$ cat src/rtl/vehicle_supervisor_if.sv
// vehicle_supervisor_if: operator/sensor inputs and registered supervisor outputs.
// trip_count exists only when VEHICLE_SUP_TRIP_CNT_EN is defined.
interface vehicle_supervisor_if;
    logic       start;
    logic       arrived;
    logic       gas_tank_empty;
    logic       refuel_done;
    logic       cpu_overheated;
    logic       keep_driving;
    logic       shut_off_computer;
    logic       refuel_req;
    logic       trip_done;
    logic [1:0] state;
`ifdef VEHICLE_SUP_TRIP_CNT_EN
    logic [7:0] trip_count;
    modport master (output start, arrived, gas_tank_empty, refuel_done, cpu_overheated,
                    input keep_driving, shut_off_computer, refuel_req, trip_done, state, trip_count);
    modport slave  (input start, arrived, gas_tank_empty, refuel_done, cpu_overheated,
                    output keep_driving, shut_off_computer, refuel_req, trip_done, state, trip_count);
`else
    modport master (output start, arrived, gas_tank_empty, refuel_done, cpu_overheated,
                    input keep_driving, shut_off_computer, refuel_req, trip_done, state);
    modport slave  (input start, arrived, gas_tank_empty, refuel_done, cpu_overheated,
                    output keep_driving, shut_off_computer, refuel_req, trip_done, state);
`endif
endinterface

$ cat src/rtl/vehicle_supervisor.sv
// vehicle_supervisor: trip FSM with thermal cooldown shutdown.
// Optional saturating trip counter enabled by VEHICLE_SUP_TRIP_CNT_EN.
module vehicle_supervisor #(
    parameter int COOLDOWN_CYCLES = 16
) (
    input logic            clk,
    input logic            areset,
    vehicle_supervisor_if.slave bus
);
    typedef enum logic [1:0] {IDLE, DRIVE, REFUEL, DONE} state_t;
    state_t     cur, nxt;
    logic [7:0] cnt, cnt_nxt;
    logic       shut_nxt;
    assign bus.state = cur;
    // cooldown is nonzero whenever the alarm is sampled, so it alone drives shutdown
    always_comb begin
        cnt_nxt  = bus.cpu_overheated ? 8'(COOLDOWN_CYCLES) : (cnt != 8'd0 ? cnt - 8'd1 : 8'd0);
        shut_nxt = cnt_nxt != 8'd0;
        nxt      = cur;
        unique case (cur)
            IDLE:   nxt = (bus.start && !bus.shut_off_computer) ? DRIVE : IDLE;
            DRIVE:  nxt = bus.arrived ? DONE : bus.gas_tank_empty ? REFUEL : DRIVE;
            REFUEL: nxt = bus.arrived ? DONE : (bus.refuel_done && !bus.gas_tank_empty) ? DRIVE : REFUEL;
            DONE:   nxt = bus.start ? DONE : IDLE;
        endcase
    end
    always_ff @(posedge clk or posedge areset) begin
        if (areset) begin
            cur                   <= IDLE;
            cnt                   <= 8'd0;
            bus.keep_driving      <= 1'b0;
            bus.shut_off_computer <= 1'b0;
            bus.refuel_req        <= 1'b0;
            bus.trip_done         <= 1'b0;
        end else begin
            cur                   <= nxt;
            cnt                   <= cnt_nxt;
            bus.keep_driving      <= nxt == DRIVE && !shut_nxt;
            bus.shut_off_computer <= shut_nxt;
            bus.refuel_req        <= nxt == REFUEL;
            bus.trip_done         <= nxt == DONE;
        end
    end
`ifdef VEHICLE_SUP_TRIP_CNT_EN
    always_ff @(posedge clk or posedge areset) begin
        if (areset)
            bus.trip_count <= 8'd0;
        else if (nxt == DONE && cur != DONE && bus.trip_count != 8'hff)
            bus.trip_count <= bus.trip_count + 8'd1;
    end
`endif
endmodule

$ cat src/flat_wrapper.sv
// flat-port wrapper written by rule: the top's interface ports become plain ports
module vehicle_supervisor_flat 
#(
    parameter int COOLDOWN_CYCLES = 16
)
  (clk, areset, bus_start, bus_arrived, bus_gas_tank_empty, bus_refuel_done, bus_cpu_overheated, bus_keep_driving, bus_shut_off_computer, bus_refuel_req, bus_trip_done, bus_state);
  vehicle_supervisor_if bus_i ();
  input logic clk;
  input logic areset;
  input wire logic [$bits(bus_i.start)-1:0] bus_start;
  input wire logic [$bits(bus_i.arrived)-1:0] bus_arrived;
  input wire logic [$bits(bus_i.gas_tank_empty)-1:0] bus_gas_tank_empty;
  input wire logic [$bits(bus_i.refuel_done)-1:0] bus_refuel_done;
  input wire logic [$bits(bus_i.cpu_overheated)-1:0] bus_cpu_overheated;
  output wire logic [$bits(bus_i.keep_driving)-1:0] bus_keep_driving;
  output wire logic [$bits(bus_i.shut_off_computer)-1:0] bus_shut_off_computer;
  output wire logic [$bits(bus_i.refuel_req)-1:0] bus_refuel_req;
  output wire logic [$bits(bus_i.trip_done)-1:0] bus_trip_done;
  output wire logic [$bits(bus_i.state)-1:0] bus_state;
  assign bus_i.start = bus_start;
  assign bus_i.arrived = bus_arrived;
  assign bus_i.gas_tank_empty = bus_gas_tank_empty;
  assign bus_i.refuel_done = bus_refuel_done;
  assign bus_i.cpu_overheated = bus_cpu_overheated;
  assign bus_keep_driving = bus_i.keep_driving;
  assign bus_shut_off_computer = bus_i.shut_off_computer;
  assign bus_refuel_req = bus_i.refuel_req;
  assign bus_trip_done = bus_i.trip_done;
  assign bus_state = bus_i.state;
  vehicle_supervisor #(.COOLDOWN_CYCLES(COOLDOWN_CYCLES)) u_core (.clk(clk), .areset(areset), .bus(bus_i));
endmodule
$ cat config.mk
export PLATFORM = asap7
export DESIGN_NAME = vehicle_supervisor_flat
export DESIGN_NICKNAME = d
export VERILOG_FILES = /design/src/rtl/vehicle_supervisor_if.sv /design/src/rtl/vehicle_supervisor.sv /design/src/flat_wrapper.sv
export SDC_FILE = /design/constraint.sdc
export NUM_CORES = 1
export LEC_CHECK = 0
export BUFFER_PORTS_ARGS = -buffer_cell BUFx2_ASAP7_75t_R
export CAP_MARGIN = 20
export CORE_ASPECT_RATIO = 0.8
export CORE_MARGIN = 1.5
export CORE_UTILIZATION = 37
export CORNER = TC
export DETAILED_ROUTE_END_ITERATION = 16
export GPL_TIMING_DRIVEN = 1
export HOLD_SLACK_MARGIN = 10.0
export PLACE_DENSITY = 0.7
export SLEW_MARGIN = 20
export SYNTH_ARGS = -nofsm -noshare
export SYNTH_HDL_FRONTEND = slang
export SYNTH_SLANG_ARGS = --single-unit
$ cat constraint.sdc
# times in ps, capacitances in fF
create_clock -name clk -period 300 [get_ports clk]
set_input_delay 90 -clock clk [delete_from_list [all_inputs] [get_ports clk]]
set_output_delay 90 -clock clk [all_outputs]
set_load 2 [all_outputs]
After elaboration in Yosys (flattened, before gate mapping)
Index checks and enable logic that the tools add are counted.
- multiplexer cells: 9
- eq/ne operators: 6
- add/subtract/negate cells: 1
- reductions and logical operators: 9
- operators by type and width (kind ; number):
    8-bit 2-to-1 mux ; 2
    8-bit nonzero test ; 2
    2-bit 2-to-1 mux ; 5
    2-bit == test (second input constant) ; 4
    2-bit one-hot mux with 4 select lines ; 1
    8-bit by 1-bit subtractor with 8-bit output (second input constant) ; 1
    2-bit by 1-bit == test with 1-bit output (second input constant) ; 2
    1-bit logical AND ; 3
    1-bit logical NOT ; 3
    2-bit logical NOT ; 1
    1-bit 2-to-1 mux ; 1
- input port bits: 7
- output and inout port bits: 6
- logic and storage cells: 31
- register bits: 14

Logic depth before layout (Yosys ltp)
Gate-level depths: netlist of the first run.
- word-level depth: 7
- gate-level depth with buffers: 6
- mapped depth without buffers: 5

Least setup slack after synthesis of the first run
No wires, ideal clock.
- kind: flip-flop to flip-flop
- start: register u_core.cnt[0]
- end: register u_core.bus.keep_driving (netlist name)
- setup slack: 50.2 ps
- stages on the path, launching flop included: 6
- data arrival time: 228.1 ps
- period minus slack after synthesis: 249.8 ps
- setup time: 21.7 ps
- path buffers: 0
- data required time: 278.3 ps
- cells stage by stage: DFFASRHQNx1 AND4x2 AND2x4 AO21x1 AO21x1 AND4x2
- cells in the longest elaborated chain, start to end: 6
- elaborated cells on any way between the ends: 7
- classes of those cells: add/sub: 1; mux: 2; reduce/logical: 4
- RTL lines (element ; RTL line ; text):
    start: declaration ; vehicle_supervisor.sv:12 ; logic [7:0] cnt, cnt_nxt;
    start signal: assignment ; vehicle_supervisor.sv:37 ; cnt <= cnt_nxt;
    8-bit by 1-bit subtractor with 8-bit output or 8-bit nonzero test (tied branches) ; vehicle_supervisor.sv:17 ; cnt_nxt = bus.cpu_overheated ? 8'(COOLDOWN_CYCLES) : (cnt != 8'd0 ? cnt - 8'd1 : 8'd0);
    8-bit 2-to-1 mux * (2 in a row) ; vehicle_supervisor.sv:17 ;
    8-bit nonzero test * ; vehicle_supervisor.sv:18 ; shut_nxt = cnt_nxt != 8'd0;
    1-bit logical NOT * ; vehicle_supervisor.sv:38 ; bus.keep_driving <= nxt == DRIVE && !shut_nxt;
    1-bit logical AND * ; vehicle_supervisor.sv:38 ;
Mark *: on every way between the ends. The rest lies on a longest branch, timed or not.

Worst setup path after layout of the first run
- start: register u_core.cnt[0]
- end: register u_core.bus.keep_driving (netlist name)
- cells in the longest elaborated chain, start to end: 6
- elaborated cells on any way between the ends: 7
- classes of those cells: add/sub: 1; mux: 2; reduce/logical: 4
- RTL lines (element ; RTL line):
    8-bit by 1-bit subtractor with 8-bit output or 8-bit nonzero test (tied branches) ; vehicle_supervisor.sv:17
    8-bit 2-to-1 mux * (2 in a row) ; vehicle_supervisor.sv:17
    8-bit nonzero test * ; vehicle_supervisor.sv:18
    1-bit logical NOT * ; vehicle_supervisor.sv:38
    1-bit logical AND * ; vehicle_supervisor.sv:38
Marked as above.

==> metrics.txt, run 1 <==
result of the run finished clean; area occupied by multi-input gates 4.58 um2; I/O pin total 13; proportion of layout cells with a drive suffix above 1 32.7%; PD cells between 15000 and 20000 mW/mm2; Setup WS pre-CTS between 40 and 50 ps; total DRC errors in the routed layout 0; final setup fails 0; number of violations reported at the end of detailed-routing iteration 0 43; mapped cell area 10.8 um2; max-cap check violation count 0; P_int 0.138 mW; count of cells along the worst register-to-register path 5; peak supply drop 2.46 mV; horizontal extent of the die 9.05 um; RSZ-0062 raised after global routing false; Setup Crit Path Kind reg2reg; hold_buf cts 0; TritonCTS clock tree done; Die Height 7.84 um; Placed Cells 132; Clock Sink Count 14; share of synthesized cell area in and, or, nand and nor gates a little under a quarter; deepest clock path buffer count 2; crit path capture type flop; area fraction in compound gates after synthesis 15.1%; vias in the first global route just under 700; Clock transition at path regs 23 ps; post-DR vias/cell 5.23; IO Port Bufs 12; startpoint type of the worst setup path flop; Num CTS Buffers 3; Distinct cells, synth 22; # fillers between 100 and 150; Final Max Tran Viols 0; data arrival time at the worst-slack endpoint 286 ps; DR pass1 iterations 2; Final Critical Period approximately 260 ps; worst hold path cell count 2; tightest slew margin relative to the limit 63.4%; final cell count without fillers 135; Clk Latency, worst-skew pair a little over 40 ps; final routed wirelength across all metal layers 175 um; kind of path behind the tightest hold check in2reg; final RePlAce weighted congestion 0.475; main combinational cell family by area after synthesis simple AND/OR/NAND/NOR gates; Fin. Hold Viols 0; fraction of power spent switching nets 39.0%; minimum setup slack among reg-to-reg paths 38 ps; synthesis warning total 1; routed vias 706; wire length of the first global-routing pass ~300 um; standard-cell row count 17; count of cells resized by post-cts repair 0; effective utilization at floorplan 39.3%; Total Neg Setup Slack 0 ps; Clock Root Buffer BUFx2; leakage component of the power 8.08 nW; relative area change from synthesis to final layout 23.2%; pin slew with the least headroom to its limit roughly 120 ps; M4 routed wirelength 18 um; highest achievable clock rate 3820 MHz; CORE AREA 27.5 um2; final worst-path setup slack around 38 ps; Post-CTS Setup Bufs 0; clock share of power ~12%; M3 routed wirelength 77 um; M2 layer wirelength in the final routing 69 um; largest net degree at the start of global routing 15; power dissipated by switching net loads about 0.088 mW; total global routing track utilization 3.42%; synthesized instance count between 70 and 80; routed len/inst 1.30 um; Antenna Diode Count 0; Post-Synthesis Mean Instance Area about 0.15 um2; register bit count reported by yosys 14; Final period util 87.3%; overall overflow remaining after global route 0; part of the total power dissipated in combinational logic 48.3%; required time reported for the critical path endpoint 324 ps; area taken by flip-flops and latches between 5 and 6 um2; xor-xnor portion of the synthesized cell area under 10%; post-layout util 48.4%; maximum fanout count along the critical path 5; number of H-tree levels 1; Worst Clk Skew 2.64 ps; nets 110; Routed Antenna Nets 0; DIE AREA 70.9 um2; proportion of synthesized chip area in sequential cells 49.1%; HPWL after DPL roughly 140 um; sequential power share ~40%; adder-cell share of the synthesized area 0%
## metal layers
| metal | GRT usage (%) | vias to the layer above | part of all wire [%] |
|---|---|---|---|
| M7 | 0 | - | 0 |
| M6 | 0 | 0 | 0 |
| M5 | 1.06 | 0 | 5.1 |
| M4 | 1.84 | 12 | 10 |
| M3 | 6.23 | 40 | 44 |
| M2 | 7.70 | 372 | 39 |
| M1 | - | 282 | - |
## cell usage in the layout (no fill, tap or decap)
cell type,synthesis,layout
INVx4,1,1
AND3x1,5,5
AOI211x1,1,1
AND2x2,2,2
AO21x1,4,4
XNOR2x2,2,2
TIEHIx1,1,14
OA211x2,4,4
INVx1,15,15
OR4x1,1,1
NOR3x2,1,1
AND4x2,2,2
AND2x4,1,1
XOR2x2,1,1
NOR2x1,3,3
AND4x1,2,2
BUFx2,0,15
DFFASRHQNx1,14,14
NAND2x1,4,4
AOI21x1,2,2
OR3x1,3,3
OA21x2,4,4
## power by group through the flow
| stage | sequential (mW) | clock (mW) | combinational [mW] |
|---|---|---|---|
| 3_3_place_gp | 0.0918 | 0 | 0.109 |
| 2_1_floorplan | 0.0897 | 0 | 0.0946 |
| 5_1_grt | 0.0925 | 0.0284 | 0.114 |
| 4_1_cts | 0.0905 | 0.0268 | 0.110 |
| 3_5_place_dp | 0.0921 | 0 | 0.110 |
| 6_report | 0.0907 | 0.0260 | 0.109 |
## worst max-delay path, stage by stage (launching register included)
cell and delay (ps):
DFFASRHQNx1 76, AND4x2 54, AND2x4 25, AO21x1 28
AO21x1 25, AND4x2 36
## cells by family after synthesis
group / after synthesis
AND/OR/NAND/NOR: 24
AO/OA/AOI/OAI: 15
flip-flops: 14
other: 1
XOR/XNOR: 3
buffers and inverters: 17
## flip-flops by register name (all words and copies together) (netlist names)
register,flops
u_core.bus.keep_driving,1
u_core.bus.refuel_req,1
u_core.bus.shut_off_computer,1
u_core.bus.state,2
u_core.bus.trip_done,1
u_core.cnt,8
## path summary, 6_finish.rpt
check                                        start                      end
min in group asynchronous                   areset            u_core.cnt[2]
worst min-delay path            bus_cpu_overheated            u_core.cnt[4]
worst min register to register       u_core.cnt[6]            u_core.cnt[6]
worst max register to register       u_core.cnt[0]  u_core.bus.keep_driving
max in group asynchronous                   areset      u_core.bus.state[0]
worst max-delay path                 u_core.cnt[0]  u_core.bus.keep_driving
## per-stage QoR
stage / area [um2] / hold WS (ps) / power, mW
finish: 13.3 / 69.7 / 0.226
global route: 13.3 / 66.4 / 0.235
CTS: 13.3 / 68.0 / 0.227
detailed placement: 13.1 / 86.1 / 0.202
global placement: 13.1 / 85.2 / 0.200
floorplan: 11.4 / 78.8 / 0.184
## final cells by class
cell class / count / area share (%)
flip-flops and latches: 14 / 39.8
multi-input cells: 42 / 34.4
well taps: 34 / 7.44
repair buffers: 12 / 6.56
inverters: 16 / 5.58
tie cells: 14 / 4.60
clock buffers: 3 / 1.64
## cell usage after synthesis
cell | n | area, um2
INVx1 | 15 | 0.656
AND3x1 | 5 | 0.437
AO21x1 | 4 | 0.350
AND2x4 | 1 | 0.146
NOR2x1 | 3 | 0.262
DFFASRHQNx1 | 14 | 5.31
AND2x2 | 2 | 0.175
INVx4 | 1 | 0.0875
AND4x2 | 2 | 0.233
NOR3x2 | 1 | 0.292
AOI21x1 | 2 | 0.233
OA211x2 | 4 | 0.467
OR4x1 | 1 | 0.102
XOR2x2 | 1 | 0.160
AOI211x1 | 1 | 0.175
OA21x2 | 4 | 0.408
BUFx6f | 1 | 0.146
OR3x1 | 3 | 0.262
TIEHIx1 | 1 | 0.0437
NAND2x1 | 4 | 0.350
AND4x1 | 2 | 0.204
XNOR2x2 | 2 | 0.321
(Power assumes the default switching activity.)
==> run 2: changes to the inputs <==
--- a/config.mk
+++ b/config.mk
@@ -6,7 +6,7 @@
 export NUM_CORES = 1
 export LEC_CHECK = 0
 export BUFFER_PORTS_ARGS = -buffer_cell BUFx2_ASAP7_75t_R
-export CAP_MARGIN = 20
+export CAP_MARGIN = 30
 export CORE_ASPECT_RATIO = 0.8
 export CORE_MARGIN = 1.5
 export CORE_UTILIZATION = 37
==> constraint.sdc (replaced) <==
# times in ps, capacitances in fF
create_clock -name clk -period 305 [get_ports clk]
set_input_delay 91.5 -clock clk [delete_from_list [all_inputs] [get_ports clk]]
set_output_delay 91.5 -clock clk [all_outputs]
set_load 2 [all_outputs]
==> metrics.txt, run 2 (synthesis gave the netlist of run 1 again) <==
kind of path behind the tightest hold check in2reg; result of the run finished clean; Final Max Tran Viols 0 (unchanged); Total Neg Setup Slack 0 ps (unchanged); cell area after layout 13.3 um2 (unchanged); proportion of layout cells with a drive suffix above 1 32.7% (unchanged); pin slew with the least headroom to its limit 117 ps (+0.127 ps); Clock Sink Count 14 (unchanged); Antenna Diode Count 0 (unchanged); horizontal extent of the die 9.05 um (unchanged); hold_buf cts 0 (unchanged); final RePlAce weighted congestion 0.475 (about the same); sequential power share 40.2% (about the same); wire length of the first global-routing pass 303 um (+1.3%); Num CTS Buffers 3 (unchanged); relative area change from synthesis to final layout 23.2% (unchanged); P_int 0.135 mW (-1.6%); Final period util 86.0% (-1.3 points); register with the most flip-flops u_core.cnt; Tot Pwr 0.222 mW (-1.5%); power dissipated by switching net loads 0.0868 mW (-1.2%); highest achievable clock rate 3810 MHz (-0.14%); Clk Latency, worst-skew pair 41 ps (about the same); startpoint type of the worst setup path flop; effective utilization at floorplan 39.3% (unchanged); M3 routed wirelength 76 um (-1.3%); M4 routed wirelength 14 um (-22%); total global routing track utilization 3.45% (+0.032 points); DIE AREA 70.9 um2 (unchanged); Post-CTS Setup Bufs 0 (unchanged); nets 110 (unchanged); number of violations reported at the end of detailed-routing iteration 0 55 (+28%); I/O pin total 13 (unchanged); required time reported for the critical path endpoint 329 ps (+5 ps); deepest clock path buffer count 2 (unchanged); max-cap check violation count 0 (unchanged); data arrival time at the worst-slack endpoint 286 ps (about the same); Fin. Hold Viols 0 (unchanged); number of H-tree levels 1 (unchanged); standard-cell row count 17 (unchanged); largest net degree at the start of global routing 15 (unchanged); top sig layer M5; Worst Clk Skew 2.62 ps (-0.0229 ps); Placed Cells 132 (unchanged); tightest slew margin relative to the limit 63.4% (about the same); Area after DPL 13.1 um2 (unchanged); PD cells 16700 mW/mm2 (-1.5%); final cell count without fillers 135 (unchanged); # fillers 163 (+13%); TritonCTS clock tree done; Setup Crit Path Kind reg2reg; HPWL after DPL 143 um (+0.85%); post-DR vias/cell 5.32 (+1.7%); clock share of power 11.5% (about the same); M2 layer wirelength in the final routing 73 um (+5.8%); DR pass1 iterations 2 (unchanged); routed len/inst 1.30 um (unchanged); minimum setup slack among reg-to-reg paths 43 ps (+5 ps); Final Critical Period 262 ps (+0.357 ps); count of cells resized by post-cts repair 0 (unchanged); RSZ-0062 raised after global routing false; commonest cells after routing, fill and taps aside INVx1, BUFx2, DFFASRHQNx1, TIEHIx1, AND3x1; max reg flops 8 (unchanged); final worst-path setup slack 42.7 ps (+4.64 ps); part of the total power dissipated in combinational logic 48.3% (about the same); Clock Root Buffer BUFx2; IO Port Bufs 12 (unchanged); final routed wirelength across all metal layers 175 um (unchanged); overall overflow remaining after global route 0 (unchanged); crit path capture type flop; Setup WS pre-CTS 46.1 ps (+4.62 ps); Clock transition at path regs 23 ps (about the same); total DRC errors in the routed layout 0 (unchanged); maximum fanout count along the critical path 5 (unchanged); Die Height 7.84 um (unchanged); vias in the first global route 719 (+4.1%); leakage component of the power 8.08 nW (unchanged); fraction of power spent switching nets 39.1% (+0.095 points); peak supply drop 2.42 mV (-1.7%); CORE AREA 27.5 um2 (unchanged); final setup fails 0 (unchanged); Routed Antenna Nets 0 (unchanged); routed vias 718 (+1.7%)
run 2: final timing paths:
check	from	end	depth (start not counted)
setup / recovery	u_core.cnt[0]	u_core.bus.keep_driving	5
setup reg to reg	u_core.cnt[0]	u_core.bus.keep_driving	5
hold / removal	bus_cpu_overheated	u_core.cnt[4]	2
hold reg to reg	u_core.cnt[7]	u_core.cnt[7]	2
min in group asynchronous	areset	u_core.bus.trip_done	2
max in group asynchronous	areset	u_core.bus.state[0]	2
run 2: worst max-delay path, cell delays in order, from the launching register on:
cell         delay (ps)
DFFASRHQNx1          76
AND4x2               54
AND2x4               25
AO21x1               28
AO21x1               25
AND4x2               36
run 2: cell type report:
cell class,instances,area (um2),area share (%)
sequential,14,5.31,39.8
multi-input combinational,42,4.58,34.4
tap,34,0.991,7.44
timing repair buffer,12,0.875,6.56
inverter,16,0.744,5.58
tie,14,0.612,4.60
clock buffer,3,0.219,1.64
run 2: stage by stage:
step / utilization [%] / hold WS, ps
floorplan: - / 78.8
global placement: 47.6 / 85.2
detailed placement: 47.6 / 85.3
CTS: 48.4 / 69.1
global route: 48.4 / 67.9
finish: 48.4 / 70.8
run 2: layer usage:
layer / GRT usage [%] / up-vias
M1: - / 282
M2: 7.55 / 387
M3: 6.51 / 37
M4: 1.84 / 12
M5: 1.06 / 0
M6: 0 / 0
M7: 0 / -
run 2: power by group through the flow:
stage	registers, mW	clock network, mW	logic, mW
after floorplan	0.0882	0	0.0930
after global placement	0.0903	0	0.107
after detailed placement	0.0907	0	0.108
after CTS	0.0892	0.0264	0.108
after global routing	0.0911	0.0282	0.113
final	0.0893	0.0257	0.107
==> run 3: changes to the inputs <==
--- a/config.mk
+++ b/config.mk
@@ -5,8 +5,9 @@
 export SDC_FILE = /design/constraint.sdc
 export NUM_CORES = 1
 export LEC_CHECK = 0
+export ABC_AREA = 1
 export BUFFER_PORTS_ARGS = -buffer_cell BUFx2_ASAP7_75t_R
-export CAP_MARGIN = 30
+export CAP_MARGIN = 20
 export CORE_ASPECT_RATIO = 0.8
 export CORE_MARGIN = 1.5
 export CORE_UTILIZATION = 37
@@ -14,7 +15,7 @@
 export DETAILED_ROUTE_END_ITERATION = 16
 export GPL_TIMING_DRIVEN = 1
 export HOLD_SLACK_MARGIN = 10.0
-export PLACE_DENSITY = 0.7
+export PLACE_DENSITY = 0.69
 export SLEW_MARGIN = 20
 export SYNTH_ARGS = -nofsm -noshare
 export SYNTH_HDL_FRONTEND = slang
==> metrics.txt, run 3 <==
required time reported for the critical path endpoint 328 ps (about the same); number of violations reported at the end of detailed-routing iteration 0 22 (-60%); Die Height 8.09 um (+3.2%); Clk Latency, worst-skew pair 42 ps (about the same); vias in the first global route 701 (-2.5%); Final period util 91.3% (+5.3 points); largest net degree at the start of global routing 15 (unchanged); leakage component of the power 9.29 nW (+15%); nets 124 (+13%); DR pass1 iterations 2 (unchanged); Clock Sink Count 14 (unchanged); synthesized instance count 85 (+15%); hold_buf cts 0 (unchanged); Distinct cells, synth 20 (-9.1%); maximum fanout count along the critical path 9 (+4); most frequent standard cell in the layout excluding fill and tap cells INVx1; Routed Antenna Nets 0 (unchanged); total global routing track utilization 3.11% (-0.35 points); synthesis warning total 1 (unchanged); crit path capture type flop; top cells by count, synth INVx1, DFFASRHQNx1, AND2x2, NAND2x1, OAI21x1; I/O pin total 13 (unchanged); max reg flops 8 (unchanged); final setup fails 0 (unchanged); biggest area consumer among synthesized cells DFFASRHQNx1; Placed Cells 148 (+12%); cells traversed along the worst timing path NAND2x2 -> NOR2x2 -> AOI21x1 -> OAI21x1 -> INVx3 -> NOR2x2 -> NAND3x2; Area after DPL 14.7 um2 (+12%); Fin. Hold Viols 0 (unchanged); effective utilization at floorplan 39.0% (-0.29 points); data arrival time at the worst-slack endpoint 301 ps (+15 ps); cell area after layout 15.0 um2 (+13%); post-layout util 49.0% (+0.57 points); wire length of the first global-routing pass 299 um (-1.3%); overall overflow remaining after global route 0 (unchanged); Clock Root Buffer BUFx2; PD cells 18600 mW/mm2 (+12%); total DRC errors in the routed layout 0 (unchanged); final routed wirelength across all metal layers 172 um (-1.7%); Antenna Diode Count 0 (unchanged); # fillers 163 (unchanged); result of the run finished clean; Final Critical Period 278 ps (+16.1 ps); final cell count without fillers 152 (+13%); register with the most flip-flops u_core.cnt; DIE AREA 75.7 um2 (+6.9%); register bit count reported by yosys 14 (unchanged); TritonCTS clock tree done; RSZ-0062 raised after global routing false; area share of the leading cell type in the synthesized netlist 44.3% (-4.8 points); relative area change from synthesis to final layout 25.5%; routed len/inst 1.13 um (-13%); final RePlAce weighted congestion 0.461 (-3.1%); CORE AREA 30.7 um2 (+12%); number of H-tree levels 1 (unchanged); highest achievable clock rate 3590 MHz (-5.8%); horizontal extent of the die 9.36 um (+3.5%); Area contributors post-synth DFFASRHQNx1, OAI21x1, INVx1; commonest cells after routing, fill and taps aside INVx1, BUFx2, DFFASRHQNx1, TIEHIx1; Setup Crit Path Kind reg2reg; mapped cell area 12.0 um2 (+11%); count of cells resized by post-cts repair 0 (unchanged); deepest clock path buffer count 2 (unchanged); max-cap check violation count 0 (unchanged); Worst Clk Skew 2.81 ps (+0.191 ps); proportion of layout cells with a drive suffix above 1 34.5% (+1.8 points); startpoint type of the worst setup path flop; HPWL after DPL 154 um (+7.9%); Clock transition at path regs 26 ps (+3 ps); Synth async-reset ratio 100% (unchanged); highest-delay cell along the critical path DFFASRHQNx1; Post-Synthesis Mean Instance Area 0.141 um2 (-3.5%); standard-cell row count 18 (+1); proportion of synthesized chip area in sequential cells 44.3% (-4.8 points); Num CTS Buffers 3 (unchanged); pin slew with the least headroom to its limit 118 ps (+1.08 ps); Post-CTS Setup Bufs 0 (unchanged); cell with the most instances on the worst path NOR2x2; kind of path behind the tightest hold check in2reg; delay of the slowest critical-path stage 81 ps (+4 ps); IO Port Bufs 12 (unchanged); final hold slack 70.2 ps (-0.509 ps); peak supply drop 3.32 mV (+37%); Final Max Tran Viols 0 (unchanged); tightest slew margin relative to the limit 63.0% (-0.34 points); post-DR vias/cell 4.81 (-9.6%); Total Neg Setup Slack 0 ps (unchanged); Main synth FF type DFFASRHQNx1; top-count cell post-synth INVx1; routed vias 731 (+1.8%)
==> run 3: layer usage <==
layer | up-vias | wire length (um) | track usage (%)
M5 | 0 | 8 | 1.78
M7 | - | 0 | 0
M4 | 9 | 15 | 0.965
M2 | 389 | 68 | 6.75
M1 | 302 | - | -
M3 | 31 | 79 | 5.78
M6 | 0 | 0 | 0
==> run 3: per-stage QoR <==
| stage | power (mW) | setup slack, ps |
|---|---|---|
| 4_1_cts | 0.283 | 25.7 |
| 3_3_place_gp | 0.244 | 31.3 |
| 2_1_floorplan | 0.219 | 33.8 |
| 5_1_grt | 0.292 | 15.1 |
| 6_report | 0.280 | 26.6 |
| 3_5_place_dp | 0.245 | 27.5 |
==> run 3: logic make-up after synthesis <==
family	count (synthesis)	share of synthesized area, %
flip-flops	14	44.3
other	1	0.365
buffers and inverters	20	7.66
AO/OA/AOI/OAI	15	14.0
AND/OR/NAND/NOR	33	31.0
XOR/XNOR	2	2.68
==> run 3: layout make-up <==
type,count,area (um2),area share (%)
clock buffer,4,0.394,2.62
inverter,20,0.919,6.10
multi-input combinational,50,5.72,38.0
sequential,14,5.31,35.3
tap,36,1.05,6.98
tie,14,0.612,4.07
timing repair buffer,14,1.05,6.98
==> run 3: final timing paths <==
path                                           endpoint  depth (start not counted)  slack (ps)           from
min in group asynchronous         u_core.bus.refuel_req                          2          72         areset
min reg2reg                               u_core.cnt[7]                          2          76  u_core.cnt[7]
max in group asynchronous                 u_core.cnt[0]                          2         208         areset
min                                 u_core.bus.state[0]                          3          70      bus_start
max                        u_core.bus.shut_off_computer                          7          27  u_core.cnt[1]
max reg2reg                u_core.bus.shut_off_computer                          7          27  u_core.cnt[1]
==> run 3: critical path: cells and delay by family, from the launching register on <==
kind	cells	cell delay (ps)
simple gates	4	89
buf+inv	1	14
compound gates	2	73
flops	1	81
==> run 3: report_power, final <==
group | internal [mW] | switching [mW]
Combinational | 0.0628 | 0.0915
Clock | 0.0210 | 0.0173
Sequential | 0.0707 | 0.0169
Total | 0.154 | 0.126
